The PDK used here is IHP SG13G2 with a modified .lib file: the timing, capacitance and power values were changed, while the .lef, .gds and wire RC files are unchanged. All results below are for the modified .lib, and differ from what the original PDK gives.

--- config.mk ---
export PLATFORM = ihp-sg13g2
export DESIGN_NAME = inst_fetch
export DESIGN_NICKNAME = d
export VERILOG_FILES = /design/src/rtl/inst_fetch.sv
export SDC_FILE = /design/constraint.sdc
export NUM_CORES = 1
export LEC_CHECK = 0
export BUFFER_PORTS_ARGS = -buffer_cell sg13g2_buf_2
export CAP_MARGIN = 10
export CORE_AREA = 20 20 176 179
export CTS_CLUSTER_DIAMETER = 200
export DETAILED_ROUTE_END_ITERATION = 10
export DIE_AREA = 0 0 196 199
export LIB_FILES = /design/modified/sg13g2_stdcell_typ_1p20V_25C.lib
export PLACE_DENSITY = 0.81
export SETUP_SLACK_MARGIN = 0.15
export SYNTH_ARGS = -nofsm -noshare
export SYNTH_HDL_FRONTEND = slang
export SYNTH_SLANG_ARGS = --single-unit
--- constraint.sdc ---
create_clock -name clk -period 1.48 [get_ports clk]
set_clock_uncertainty 0.05 [all_clocks]
set_input_delay 0.148 -clock clk [delete_from_list [all_inputs] [get_ports clk]]
set_output_delay 0.148 -clock clk [all_outputs]
set_load 0.01 [all_outputs]
--- src/rtl/inst_fetch.sv ---
// Instruction fetch stage: owns the PC, addresses a combinational instruction ROM and
// hands each captured word with its PC to decode over a valid/ready handshake.
module inst_fetch #(
    parameter int                 ADDR_W   = 32,
    parameter int                 INST_W   = 32,
    parameter logic [ADDR_W-1:0]  RESET_PC = '0
) (
    input  logic              clk,
    input  logic              rst,
    input  logic              en,
    output logic [ADDR_W-1:0] rom_addr,
    input  logic [INST_W-1:0] rom_inst,
    input  logic              redirect_valid,
    input  logic [ADDR_W-1:0] redirect_pc,
    output logic              inst_valid,
    input  logic              inst_ready,
    output logic [INST_W-1:0] inst,
    output logic [ADDR_W-1:0] inst_pc,
    output logic [31:0]       fetch_count
);

    typedef enum logic [1:0] {
        IDLE  = 2'd0,
        RUN   = 2'd1,
        FLUSH = 2'd2
    } state_t;

    state_t             r_state;
    state_t             w_state_next;
    logic [ADDR_W-1:0]  r_pc;
    logic [ADDR_W-1:0]  r_inst_pc;
    logic [INST_W-1:0]  r_inst;
    logic               r_valid;
    logic [31:0]        r_fetch_count;
    logic               w_capture;
    logic               w_drain;

    always_ff @(posedge clk) begin
        if (rst) begin
            r_state <= IDLE;
        end else begin
            r_state <= w_state_next;
        end
    end

    // A redirect wins over everything except reset, from any state.
    always_comb begin
        w_state_next = r_state;
        if (redirect_valid) begin
            w_state_next = FLUSH;
        end else begin
            case (r_state)
                IDLE:    if (en) w_state_next = RUN;
                RUN:     if (!en) w_state_next = IDLE;
                FLUSH:   w_state_next = en ? RUN : IDLE;
                default: w_state_next = IDLE;
            endcase
        end
    end

    // A held word drained in the redirect cycle is dropped, not transferred.
    always_comb begin
        w_capture = 1'b0;
        w_drain   = 1'b0;
        if (!redirect_valid) begin
            w_capture = (r_state == RUN) && en && (!r_valid || inst_ready);
            w_drain   = r_valid && inst_ready;
        end
    end

    always_ff @(posedge clk) begin
        if (rst) begin
            r_pc          <= RESET_PC;
            r_inst        <= '0;
            r_inst_pc     <= '0;
            r_valid       <= 1'b0;
            r_fetch_count <= '0;
        end else if (redirect_valid) begin
            r_pc    <= redirect_pc;
            r_valid <= 1'b0;
        end else if (w_capture) begin
            r_inst        <= rom_inst;
            r_inst_pc     <= r_pc;
            r_valid       <= 1'b1;
            r_pc          <= r_pc + ADDR_W'(1);
            r_fetch_count <= r_fetch_count + 32'd1;
        end else if (w_drain) begin
            r_valid <= 1'b0;
        end
    end

    assign rom_addr    = r_pc;
    assign inst_valid  = r_valid;
    assign inst        = r_inst;
    assign inst_pc     = r_inst_pc;
    assign fetch_count = r_fetch_count;

endmodule

--- ihp-sg13g2_excerpts/config.mk ---
# From ihp-sg13g2/config.mk (excerpt)
# A value set with ?= is a default, which the design's own settings replace.
export DONT_USE_CELLS += \
sg13g2_lgcp_1 \
sg13g2_sighold \
sg13g2_slgcp_1 \
sg13g2_dfrbp_2
export CORE_MARGIN ?= 17.5
export PLACE_DENSITY ?= 0.65
export MIN_ROUTING_LAYER    ?= Metal2
export MAX_ROUTING_LAYER    ?= Metal5
--- ihp-sg13g2_excerpts/tech.lef ---
# From ihp-sg13g2/lef/sg13g2_tech.lef (excerpt)
LAYER Metal2
  TYPE ROUTING ;
  DIRECTION VERTICAL ;
  PITCH 0.48 ;
  WIDTH 0.20 ;
END Metal2
LAYER Metal3
  TYPE ROUTING ;
  DIRECTION HORIZONTAL ;
  PITCH 0.42 ;
  WIDTH 0.20 ;
END Metal3
LAYER Metal4
  TYPE ROUTING ;
  DIRECTION VERTICAL ;
  PITCH 0.48 ;
  WIDTH 0.20 ;
END Metal4
LAYER Metal5
  TYPE ROUTING ;
  DIRECTION HORIZONTAL ;
  PITCH 0.42 ;
  WIDTH 0.20 ;
END Metal5
# From ihp-sg13g2/lef/sg13g2_stdcell.lef (excerpt)
SITE CoreSite
  CLASS CORE ;
  SIZE 0.48 BY 3.78 ;
END CoreSite
--- ihp-sg13g2_excerpts/setRC.tcl ---
# From ihp-sg13g2/setRC.tcl (excerpt)
# kohm/um and pF/um, for estimates until the routed wires are extracted.
set_layer_rc -layer Metal2 -resistance 2.53519E-03 -capacitance 1.69121E-04
set_layer_rc -layer Metal3 -resistance 1.54329E-03 -capacitance 1.82832E-04
set_layer_rc -layer Metal4 -resistance 6.31424E-04 -capacitance 1.66454E-04
set_layer_rc -layer Metal5 -resistance 6.84051E-04 -capacitance 8.57431E-05
set_wire_rc -signal -resistance 2.07259E-03 -capacitance 1.73072E-04
set_wire_rc -clock -resistance 2.48603E-03 -capacitance 1.44812E-04
--- ihp-sg13g2_excerpts/modified/cells.lib ---
/* Modified .lib (not the original IHP SG13G2 values) */
/* Excerpt of the modified library that the flow read. It holds, for a selection of cell families,
   the type with the most total area after synthesis. Some cells of the worst setup path after
   layout are included. Delay tables are given for some arcs of that path, cut to the rows and
   columns near its slews and loads. Further tables are examples, with their first few index points
   only. Other cells, attributes and tables are omitted. */
/* /design/modified/sg13g2_stdcell_typ_1p20V_25C.lib (modified) */
library (sg13g2_stdcell_typ_1p20V_25C) {
  delay_model : table_lookup;
  capacitive_load_unit (1,pf);
  leakage_power_unit : "1pW";
  time_unit : "1ns";
  voltage_unit : "1V";
  nom_voltage : 1.2;
  power_lut_template (POWER_7x7ds1) {
    variable_1 : input_transition_time;
    variable_2 : total_output_net_capacitance;
  }
  lu_table_template (TIMING_DELAY_7x7ds1) {
    variable_1 : input_net_transition;
    variable_2 : total_output_net_capacitance;
  }
  power_lut_template (passive_POWER_7x1ds1) {
    variable_1 : input_transition_time;
  }
  cell (sg13g2_a21oi_1) {
    area : 9.072;
    cell_leakage_power : 168.281;
    pin (Y) {
      direction : "output";
      function : "!((A1*A2)+B1)";
      max_capacitance : 0.3;
      timing () {
        related_pin : "A1";
        timing_sense : negative_unate;
        timing_type : combinational;
        cell_rise (TIMING_DELAY_7x7ds1) {
          index_1 ("0.0186, 0.0966, 0.174");
          index_2 ("0.001, 0.0234, 0.039");
          values ( \
            "0.0398737, 0.151898, 0.228426", \
            "0.0617506, 0.179488, 0.256376", \
            "0.0737261, 0.202684, 0.280551" \
          );
        }
      }
      internal_power () {
        related_pin : "B1";
        rise_power (POWER_7x7ds1) {
          index_1 ("0.0186, 0.0966");
          index_2 ("0.001, 0.0234, 0.039");
          values ( \
            "0.00260164, 0.00312072, 0.00307284", \
            "0.00253268, 0.00283201, 0.00288773" \
          );
        }
      }
    }
    pin (A1) {
      direction : "input";
      capacitance : 0.00274267;
    }
    pin (A2) {
      direction : "input";
      capacitance : 0.00277504;
    }
    pin (B1) {
      direction : "input";
      capacitance : 0.00261924;
    }
  }
  cell (sg13g2_and4_1) {
    area : 14.5152;
    cell_leakage_power : 177.734;
    pin (X) {
      direction : "output";
      function : "(A*B*C*D)";
      max_capacitance : 0.3;
      timing () {
        related_pin : "B";
        timing_sense : positive_unate;
        timing_type : combinational;
        cell_rise (TIMING_DELAY_7x7ds1) {
          index_1 ("0.0186, 0.0966");
          index_2 ("0.001, 0.0234");
          values ( \
            "0.140341, 0.231877", \
            "0.172751, 0.2646" \
          );
        }
      }
    }
    pin (A) {
      direction : "input";
      capacitance : 0.00255935;
    }
    pin (B) {
      direction : "input";
      capacitance : 0.00269545;
    }
    pin (C) {
      direction : "input";
      capacitance : 0.00269049;
    }
    pin (D) {
      direction : "input";
      capacitance : 0.00269908;
    }
  }
  cell (sg13g2_buf_1) {
    area : 7.2576;
    cell_leakage_power : 164.372;
    pin (X) {
      direction : "output";
      function : "A";
      max_capacitance : 0.3;
    }
    pin (A) {
      direction : "input";
      capacitance : 0.00172018;
    }
  }
  cell (sg13g2_dfrbpq_1) {
    area : 48.9888;
    cell_leakage_power : 1087.4;
    pin (Q) {
      direction : "output";
      function : "IQ";
      max_capacitance : 0.3;
      timing () {
        related_pin : "CLK";
        timing_sense : non_unate;
        timing_type : rising_edge;
        cell_rise (TIMING_DELAY_7x7ds1) {
          index_1 ("0.0186, 0.0966");
          index_2 ("0.001, 0.0234, 0.039");
          values ( \
            "0.112545, 0.15952, 0.190708", \
            "0.139596, 0.186985, 0.218256" \
          );
        }
      }
    }
    pin (CLK) {
      direction : "input";
      capacitance : 0.00202187;
      internal_power () {
        rise_power (passive_POWER_7x1ds1) {
          index_1 ("0.0186, 0.0966, 0.174");
          values ( \
            "0.0206575, 0.0199351, 0.0199845" \
          );
        }
      }
    }
    pin (D) {
      direction : "input";
      capacitance : 0.00103632;
    }
    pin (RESET_B) {
      direction : "input";
      capacitance : 0.00371326;
    }
    ff (IQ,IQN) {
      clear : "RESET_B'";
      clocked_on : "CLK";
      next_state : "D";
    }
  }
  cell (sg13g2_dlygate4sd3_1) {
    area : 16.3296;
    pin (X) {
      direction : "output";
      function : "A";
      max_capacitance : 0.3;
      timing () {
        related_pin : "A";
        timing_sense : positive_unate;
        timing_type : combinational;
        cell_rise (TIMING_DELAY_7x7ds1) {
          index_1 ("0.0186, 0.0966");
          index_2 ("0.001, 0.0234, 0.039");
          values ( \
            "0.282942, 0.346823, 0.383594", \
            "0.316249, 0.380161, 0.416866" \
          );
        }
      }
    }
    pin (A) {
      direction : "input";
      capacitance : 0.00114133;
    }
  }
  cell (sg13g2_inv_1) {
    area : 5.4432;
    cell_leakage_power : 63.6332;
    pin (Y) {
      direction : "output";
      function : "!(A)";
      max_capacitance : 0.3;
      timing () {
        related_pin : "A";
        timing_sense : negative_unate;
        timing_type : combinational;
        cell_rise (TIMING_DELAY_7x7ds1) {
          index_1 ("0.0186, 0.0966, 0.174");
          index_2 ("0.001, 0.0234");
          values ( \
            "0.0222099, 0.0916887", \
            "0.0430201, 0.137569", \
            "0.053416, 0.173912" \
          );
        }
      }
    }
    pin (A) {
      direction : "input";
      capacitance : 0.00260938;
    }
  }
  cell (sg13g2_mux2_1) {
    area : 18.144;
    cell_leakage_power : 374.435;
    pin (X) {
      direction : "output";
      function : "(!S*A0)+(S*A1)";
      max_capacitance : 0.3;
      timing () {
        related_pin : "A0";
        timing_sense : positive_unate;
        timing_type : combinational;
        cell_rise (TIMING_DELAY_7x7ds1) {
          index_1 ("0.0186, 0.0966, 0.174");
          index_2 ("0.001, 0.0234, 0.039");
          values ( \
            "0.0979808, 0.185564, 0.240616", \
            "0.142025, 0.230021, 0.285192", \
            "0.171996, 0.2611, 0.316449" \
          );
        }
      }
    }
    pin (A0) {
      direction : "input";
      capacitance : 0.00269713;
    }
    pin (A1) {
      direction : "input";
      capacitance : 0.00279807;
    }
    pin (S) {
      direction : "input";
      capacitance : 0.0048988;
    }
  }
  cell (sg13g2_nand2_1) {
    area : 7.2576;
    cell_leakage_power : 112.931;
    pin (Y) {
      direction : "output";
      function : "!(A*B)";
      max_capacitance : 0.3;
      internal_power () {
        related_pin : "B";
        rise_power (POWER_7x7ds1) {
          index_1 ("0.0186, 0.0966");
          index_2 ("0.001, 0.0234");
          values ( \
            "0.00245523, 0.00264093", \
            "0.00226322, 0.00246959" \
          );
        }
      }
    }
    pin (A) {
      direction : "input";
      capacitance : 0.00314566;
    }
    pin (B) {
      direction : "input";
      capacitance : 0.00324615;
    }
  }
  cell (sg13g2_nand2_2) {
    area : 10.8864;
    pin (Y) {
      direction : "output";
      function : "!(A*B)";
      max_capacitance : 0.6;
      timing () {
        related_pin : "B";
        timing_sense : negative_unate;
        timing_type : combinational;
        cell_fall (TIMING_DELAY_7x7ds1) {
          index_1 ("0.0186, 0.0966");
          index_2 ("0.001, 0.0468");
          values ( \
            "0.0258256, 0.102552", \
            "0.0441637, 0.131018" \
          );
        }
      }
    }
    pin (A) {
      direction : "input";
      capacitance : 0.00609487;
    }
    pin (B) {
      direction : "input";
      capacitance : 0.00622731;
    }
  }
  cell (sg13g2_nor2_1) {
    area : 7.2576;
    cell_leakage_power : 101.996;
    pin (Y) {
      direction : "output";
      function : "!(A+B)";
      max_capacitance : 0.3;
    }
    pin (A) {
      direction : "input";
      capacitance : 0.00297987;
    }
    pin (B) {
      direction : "input";
      capacitance : 0.00286068;
    }
  }
  cell (sg13g2_nor4_1) {
    area : 10.8864;
    pin (Y) {
      direction : "output";
      function : "!(A+B+C+D)";
      max_capacitance : 0.3;
      timing () {
        related_pin : "A";
        timing_sense : negative_unate;
        timing_type : combinational;
        cell_rise (TIMING_DELAY_7x7ds1) {
          index_1 ("0.0186, 0.0966");
          index_2 ("0.001, 0.0234");
          values ( \
            "0.12514, 0.41321", \
            "0.152454, 0.441367" \
          );
        }
      }
    }
    pin (A) {
      direction : "input";
      capacitance : 0.00292701;
    }
    pin (B) {
      direction : "input";
      capacitance : 0.00294294;
    }
    pin (C) {
      direction : "input";
      capacitance : 0.00291288;
    }
    pin (D) {
      direction : "input";
      capacitance : 0.00277594;
    }
  }
  cell (sg13g2_o21ai_1) {
    area : 9.072;
    cell_leakage_power : 260.878;
    pin (Y) {
      direction : "output";
      function : "!((A1+A2)*B1)";
      max_capacitance : 0.3;
      timing () {
        related_pin : "A1";
        timing_sense : negative_unate;
        timing_type : combinational;
        cell_rise (TIMING_DELAY_7x7ds1) {
          index_1 ("0.0186, 0.0966");
          index_2 ("0.001, 0.0234, 0.039");
          values ( \
            "0.0554784, 0.18561, 0.274717", \
            "0.0791391, 0.212507, 0.301848" \
          );
        }
      }
    }
    pin (A1) {
      direction : "input";
      capacitance : 0.00354013;
    }
    pin (A2) {
      direction : "input";
      capacitance : 0.00350763;
    }
    pin (B1) {
      direction : "input";
      capacitance : 0.00337011;
    }
  }
  cell (sg13g2_or3_1) {
    area : 12.7008;
    cell_leakage_power : 254.819;
    pin (X) {
      direction : "output";
      function : "(A+B+C)";
      max_capacitance : 0.3;
      timing () {
        related_pin : "C";
        timing_sense : positive_unate;
        timing_type : combinational;
        cell_rise (TIMING_DELAY_7x7ds1) {
          index_1 ("0.0966, 0.174, 0.3294");
          index_2 ("0.001, 0.0234, 0.039");
          values ( \
            "0.0685589, 0.118154, 0.150301", \
            "0.0854108, 0.135883, 0.168202", \
            "0.109136, 0.1622, 0.194064" \
          );
        }
        cell_fall (TIMING_DELAY_7x7ds1) {
          index_1 ("0.0966, 0.174");
          index_2 ("0.039, 0.0648");
          values ( \
            "0.188538, 0.232404", \
            "0.206919, 0.250945" \
          );
        }
      }
    }
    pin (A) {
      direction : "input";
      capacitance : 0.00217915;
    }
    pin (B) {
      direction : "input";
      capacitance : 0.00212321;
    }
    pin (C) {
      direction : "input";
      capacitance : 0.00201859;
    }
  }
  cell (sg13g2_tiehi) {
    area : 7.2576;
    cell_leakage_power : 106.261;
    pin (L_HI) {
      direction : "output";
      function : "1";
    }
  }
  cell (sg13g2_xor2_1) {
    area : 14.5152;
    cell_leakage_power : 369.634;
    pin (X) {
      direction : "output";
      function : "(A^B)";
      max_capacitance : 0.3;
      timing () {
        related_pin : "A";
        timing_sense : non_unate;
        timing_type : combinational;
        cell_rise (TIMING_DELAY_7x7ds1) {
          index_1 ("0.0186, 0.0966, 0.174");
          index_2 ("0.001, 0.0234");
          values ( \
            "0.0675351, 0.219267", \
            "0.100441, 0.257332", \
            "0.120577, 0.289374" \
          );
        }
      }
    }
    pin (A) {
      direction : "input";
      capacitance : 0.00499838;
    }
    pin (B) {
      direction : "input";
      capacitance : 0.00446798;
    }
  }
}
(results with the modified .lib)
# ---- The excerpt's cells in the synthesized netlist
# lib_cell count area_um2
set synth_cells_by_type {}
lappend synth_cells_by_type {dfrbpq_1 131 6417.5}
lappend synth_cells_by_type {nand2_1 166 1204.8}
lappend synth_cells_by_type {a21oi_1 99 898.1}
lappend synth_cells_by_type {buf_1 76 551.6}
lappend synth_cells_by_type {xor2_1 19 275.8}
lappend synth_cells_by_type {nor2_1 35 254.0}
lappend synth_cells_by_type {or3_1 18 228.6}
lappend synth_cells_by_type {o21ai_1 25 226.8}
lappend synth_cells_by_type {and4_1 13 188.7}
lappend synth_cells_by_type {mux2_1 10 181.4}
lappend synth_cells_by_type {nor4_1 11 119.8}
lappend synth_cells_by_type {inv_1 7 38.1}
lappend synth_cells_by_type {nand2_2 1 10.9}
lappend synth_cells_by_type {tiehi 1 7.3}
lappend synth_cells_by_type {{types not in the excerpt (17)} 119 1306.4}
lappend synth_cells_by_type {total 731 11909.7}

# ---- Slew, load and delay along the final worst setup path
# Extracted parasitics: loads include the wires, and delays are computed at the effective capacitance, not at the whole load.
dict set report layout_launch {
  path_kind {input-to-reg}
  input_arrival_ns 0.1480
}
# lib_cell pins edge_in_out wire_delay_in_ns in_slew_ns fanout load_cap_pF arc_delay_ns out_arrival_ns
set layout_arcs {}
lappend layout_arcs {dlygate4sd3_1 {A to X} {rise to rise} 0.0000 0.0001 1 0.0064 0.2905 0.4386}
lappend layout_arcs {buf_2 {A to X} {rise to rise} 0.0001 0.0381 2 0.0120 0.0674 0.5061}
lappend layout_arcs {nand2_2 {B to Y} {rise to fall} 0.0002 0.0292 8 0.0388 0.0923 0.5985}
lappend layout_arcs {or3_1 {C to X} {fall to fall} 0.0006 0.0968 8 0.0469 0.2016 0.8007}
lappend layout_arcs {buf_1 {A to X} {fall to fall} 0.0008 0.1182 4 0.0163 0.1066 0.9081}
lappend layout_arcs {nor4_1 {A to Y} {fall to rise} 0.0001 0.0496 2 0.0097 0.2477 1.1559}
lappend layout_arcs {or3_1 {C to X} {rise to rise} 0.0001 0.2320 1 0.0036 0.1003 1.2563}
lappend layout_arcs {and4_1 {B to X} {rise to rise} 0.0000 0.0246 1 0.0016 0.1452 1.4015}
dict set report layout_path_end {
  arrival_time_ns 1.4015
  t_required_ns 1.6060
  slack_ns 0.2045
}

(results with the modified .lib)
==> metrics.md <==
| Metric | Value |
|---|---|
| Status | `complete, but fails checks` |
| Violated checks | `fanout limit` |
| Remaining DRCs | `0` |
| Fmax | `784 MHz` |
| VDD IR max | `0.00987 V` |
| Max_slew headroom | `87.2%` |
| Worst setup path startpoint | `en` |
| CTS root buffer | `buf_8` |
| Deepest clock path buffer count | `3` |
| Critical Path Max Stage Delay | `about 0.29 ns` |
| Clk pwr share | `34.8%` |
| Crit path cell chain | `dlygate4sd3_1 -> buf_2 -> nand2_2 -> or3_1 -> buf_1 -> nor4_1 -> or3_1 -> and4_1` |
| MaxCap Viol Count | `0` |
| Most frequent cells in the layout | `buf_2 (210), nand2_1 (166), dfrbpq_1 (131), tiehi (131), a21oi_1 (99)` |
| Post-Syn Instances | `731` |
| Top Family by Delay on Critical Path | `simple AND/OR/NAND/NOR gates` |
| Fillcell total | `1088` |
| Initial antenna violation count | `0` |
| CTS clk-pin slew, worst paths | `0.02 ns` |
| Crit-path slowest cell | `dlygate4sd3_1` |
| Die Width | `196 um` |
| Initial drt markers | `about 410` |
| Warning count from the yosys run | `1` |
| Max-fanout violation count | `1` |
| R2R Path End | `inst[24]` |
| Register Area | `6420 um2` |
| Synth-to-layout area growth | `43.4%` |
| Final #Nets | `1234` |
| WHS | `around 0.013 ns` |
| Post-route setup TNS | `0 ns` |
| Worst setup EP type | `flop` |
| First-pass GRT wire length | `46300 um` |
| Sequential share of the synthesized area | `53.9%` |
| Die area | `39000 um2` |
| Hold Crit Depth | `3` |
| Crit path DAT | `1.40 ns` |
| Yosys cell types | `31` |
| Vias in the first global route | `6523` |
| Worst min path class | `input pin to flop` |
| Via-to-Cell Ratio | `5.62` |
| Total Wirelength | `30700 um` |
| Final worst path period need | `1.28 ns` |
| CP Buf/Inv Count | `3` |
| Area taken by multi-input logic gates | `4850 um2` |
| Final HPWL from detailed placement | `21300 um` |
| Cell taking the most area after synthesis | `dfrbpq_1` |
| Clock sink total | `about 130` |
| RePlAce Congestion | `0.557` |
| Number of H-tree levels | `5` |
| Post-route ant nets | `0` |
| Register-to-register path setup slack | `0.22 ns` |
| Seq pwr share | `about three fifths` |
| Reg2Reg Launch Point | `inst_valid` |
| Syn_area_per_cell | `16.3 um2` |
| FP Rows | `just over 40` |
| Post-Synthesis Cell Area | `11900 um2` |
| Share of cells above drive strength 1 | `23.1%` |
| Pre-Repair DR Iteration Count | `5` |
| Via count | `6549` |
| Max FO, Critical Path | `8` |
| Crit Path Class | `input pin to flop` |
| Die Span Y | `199 um` |
| Diode count | `0` |
| Leak | `1.00 uW` |
| Top cell type's share of synthesized area | `between 50% and 60%` |
| # setup viols final | `0` |
| Worst path depth | `8` |
| Unrepaired setup endpoints after global routing | `true` |
| Skew-Pair Late Insertion Delay | `0.26 ns` |
| I/O Buffers | `~200` |
| Core ar. | `24100 um2` |
| Crit path top cell by count | `or3_1` |
| Initial Util | `around half` |
| Routed len/inst | `26.3 um` |
| Setup crit end | `rom_addr[20]` |
| Largest net degree at the start of global routing | `17` |
| Switching share of power | `9.30%` |
| Endpoints failing hold | `0` |
| Global route overflow | `0` |
| Logic pwr share | `3.3%` |
| Num ports | `198` |
| CTS tree | `built` |
| Total GRT Usage | `10.4%` |
| Worst-Margin Slew | `0.322 ns` |
| FF+latch count, synth | `131` |
| Critical Path Start Type | `input pin` |
| Final period utilization | `a little under nine tenths` |
| Int Power | `13500 uW` |
| R2R depth | `7` |
| Largest cells by area after synthesis | `dfrbpq_1 (54%), nand2_1 (10%), a21oi_1 (7.5%), buf_1 (4.6%), xor2_1 (2.3%)` |
| Pwr per Cell Area | `roughly 870 nW/um2` |
| Tapcells | `0` |
| CP required | `1.61 ns` |
| Most common cell after layout, fill and taps aside | `buf_2` |
| Psw | `1380 uW` |
| Max-slew violation count | `0` |
| TritonCTS Buffers | `49` |
power by group through the flow:
stage / registers (uW) / clock network [uW] / logic, uW
2_1_floorplan: 9230 / 0 / 204
3_3_place_gp: 9240 / 0 / 364
3_5_place_dp: 9240 / 0 / 367
4_1_cts: 9190 / 5160 / 481
5_1_grt: 9200 / 5360 / 537
6_report: 9200 / 5170 / 494
worst min-delay path by stage:
stage	from	to	slack, ns
6_report	redirect_pc[31]	rom_addr[31]	0.01
5_1_grt	redirect_pc[30]	rom_addr[30]	0.007
4_1_cts	redirect_pc[5]	rom_addr[5]	0.002
3_5_place_dp	r_state[0]	r_state[0]	0.15
3_3_place_gp	r_state[0]	r_state[0]	0.15
2_1_floorplan	r_state[0]	r_state[0]	0.14
Yosys cell counts, drive strengths merged:
cell type / count
xnor2: 10
buf: 80
nor4: 13
a221oi: 4
or2: 5
nor3: 20
nand2b: 2
nand2: 167
inv: 7
a21oi: 99
or4: 1
and2: 7
nand4: 21
and4: 14
or3: 18
nor2b: 8
tiehi: 1
xor2: 19
o21ai: 25
and3: 7
mux2: 10
dfrbpq: 131
nand3: 27
nor2: 35
kinds of logic after synthesis:
family	Yosys count	share of synthesized area [%]
buf+inv	87	5.55
other cells	1	0.0609
mux	10	1.52
xor+xnor	29	3.53
flops	131	53.9
compound gates	128	9.93
simple gates	345	25.5
final cells by class:
class	count	area share (%)
multi-input cells	512	28.4
clock buffers	52	8.97
inverters	7	0.223
tie cells	131	5.57
flip-flops and latches	131	37.6
repair buffers	333	19.3
registers in the layout, summed over array words and instances, names as in the netlist:
register	count
fetch_count	32
inst	32
inst_pc	32
inst_valid	1
r_state	2
rom_addr	32
worst reg2reg max path, delay by kind of cell (launching register included):
kind / cells / stage delay (ns)
AOI/OAI and AO/OA: 1 / 0.08
buffers and inverters: 3 / 0.49
DFF: 1 / 0.13
and+or+nand+nor: 3 / 0.41
metal layers:
metal	up-vias	GRT usage, %	wire length [um]
Metal5	-	0	26
Metal4	8	0.599	1320
Metal3	202	14.7	12300
Metal2	3030	27.9	17100
Metal1	3309	-	-
metrics by stage:
step	cells	area, um2	utilization (%)	total power, uW	worst slack (ns)
final	1166	17100	70.9	14900	0.205
after global routing	1166	17100	70.9	15100	0.123
after CTS	1154	17000	70.3	14800	0.167
after detailed placement	1047	14500	60.3	9610	0.121
after global placement	1047	14500	60.3	9610	0.162
after floorplan	861	12900	-	9430	0.190
what timing repair did:
item / CTS / global route
gates resized for setup: 0 / 8
setup buffers: 0 / 12
setup endpoints to repair: 0 / 39
hold buffers: 55 / 0
hold endpoints to repair: 56 / 0
(Power assumes the default switching activity.)
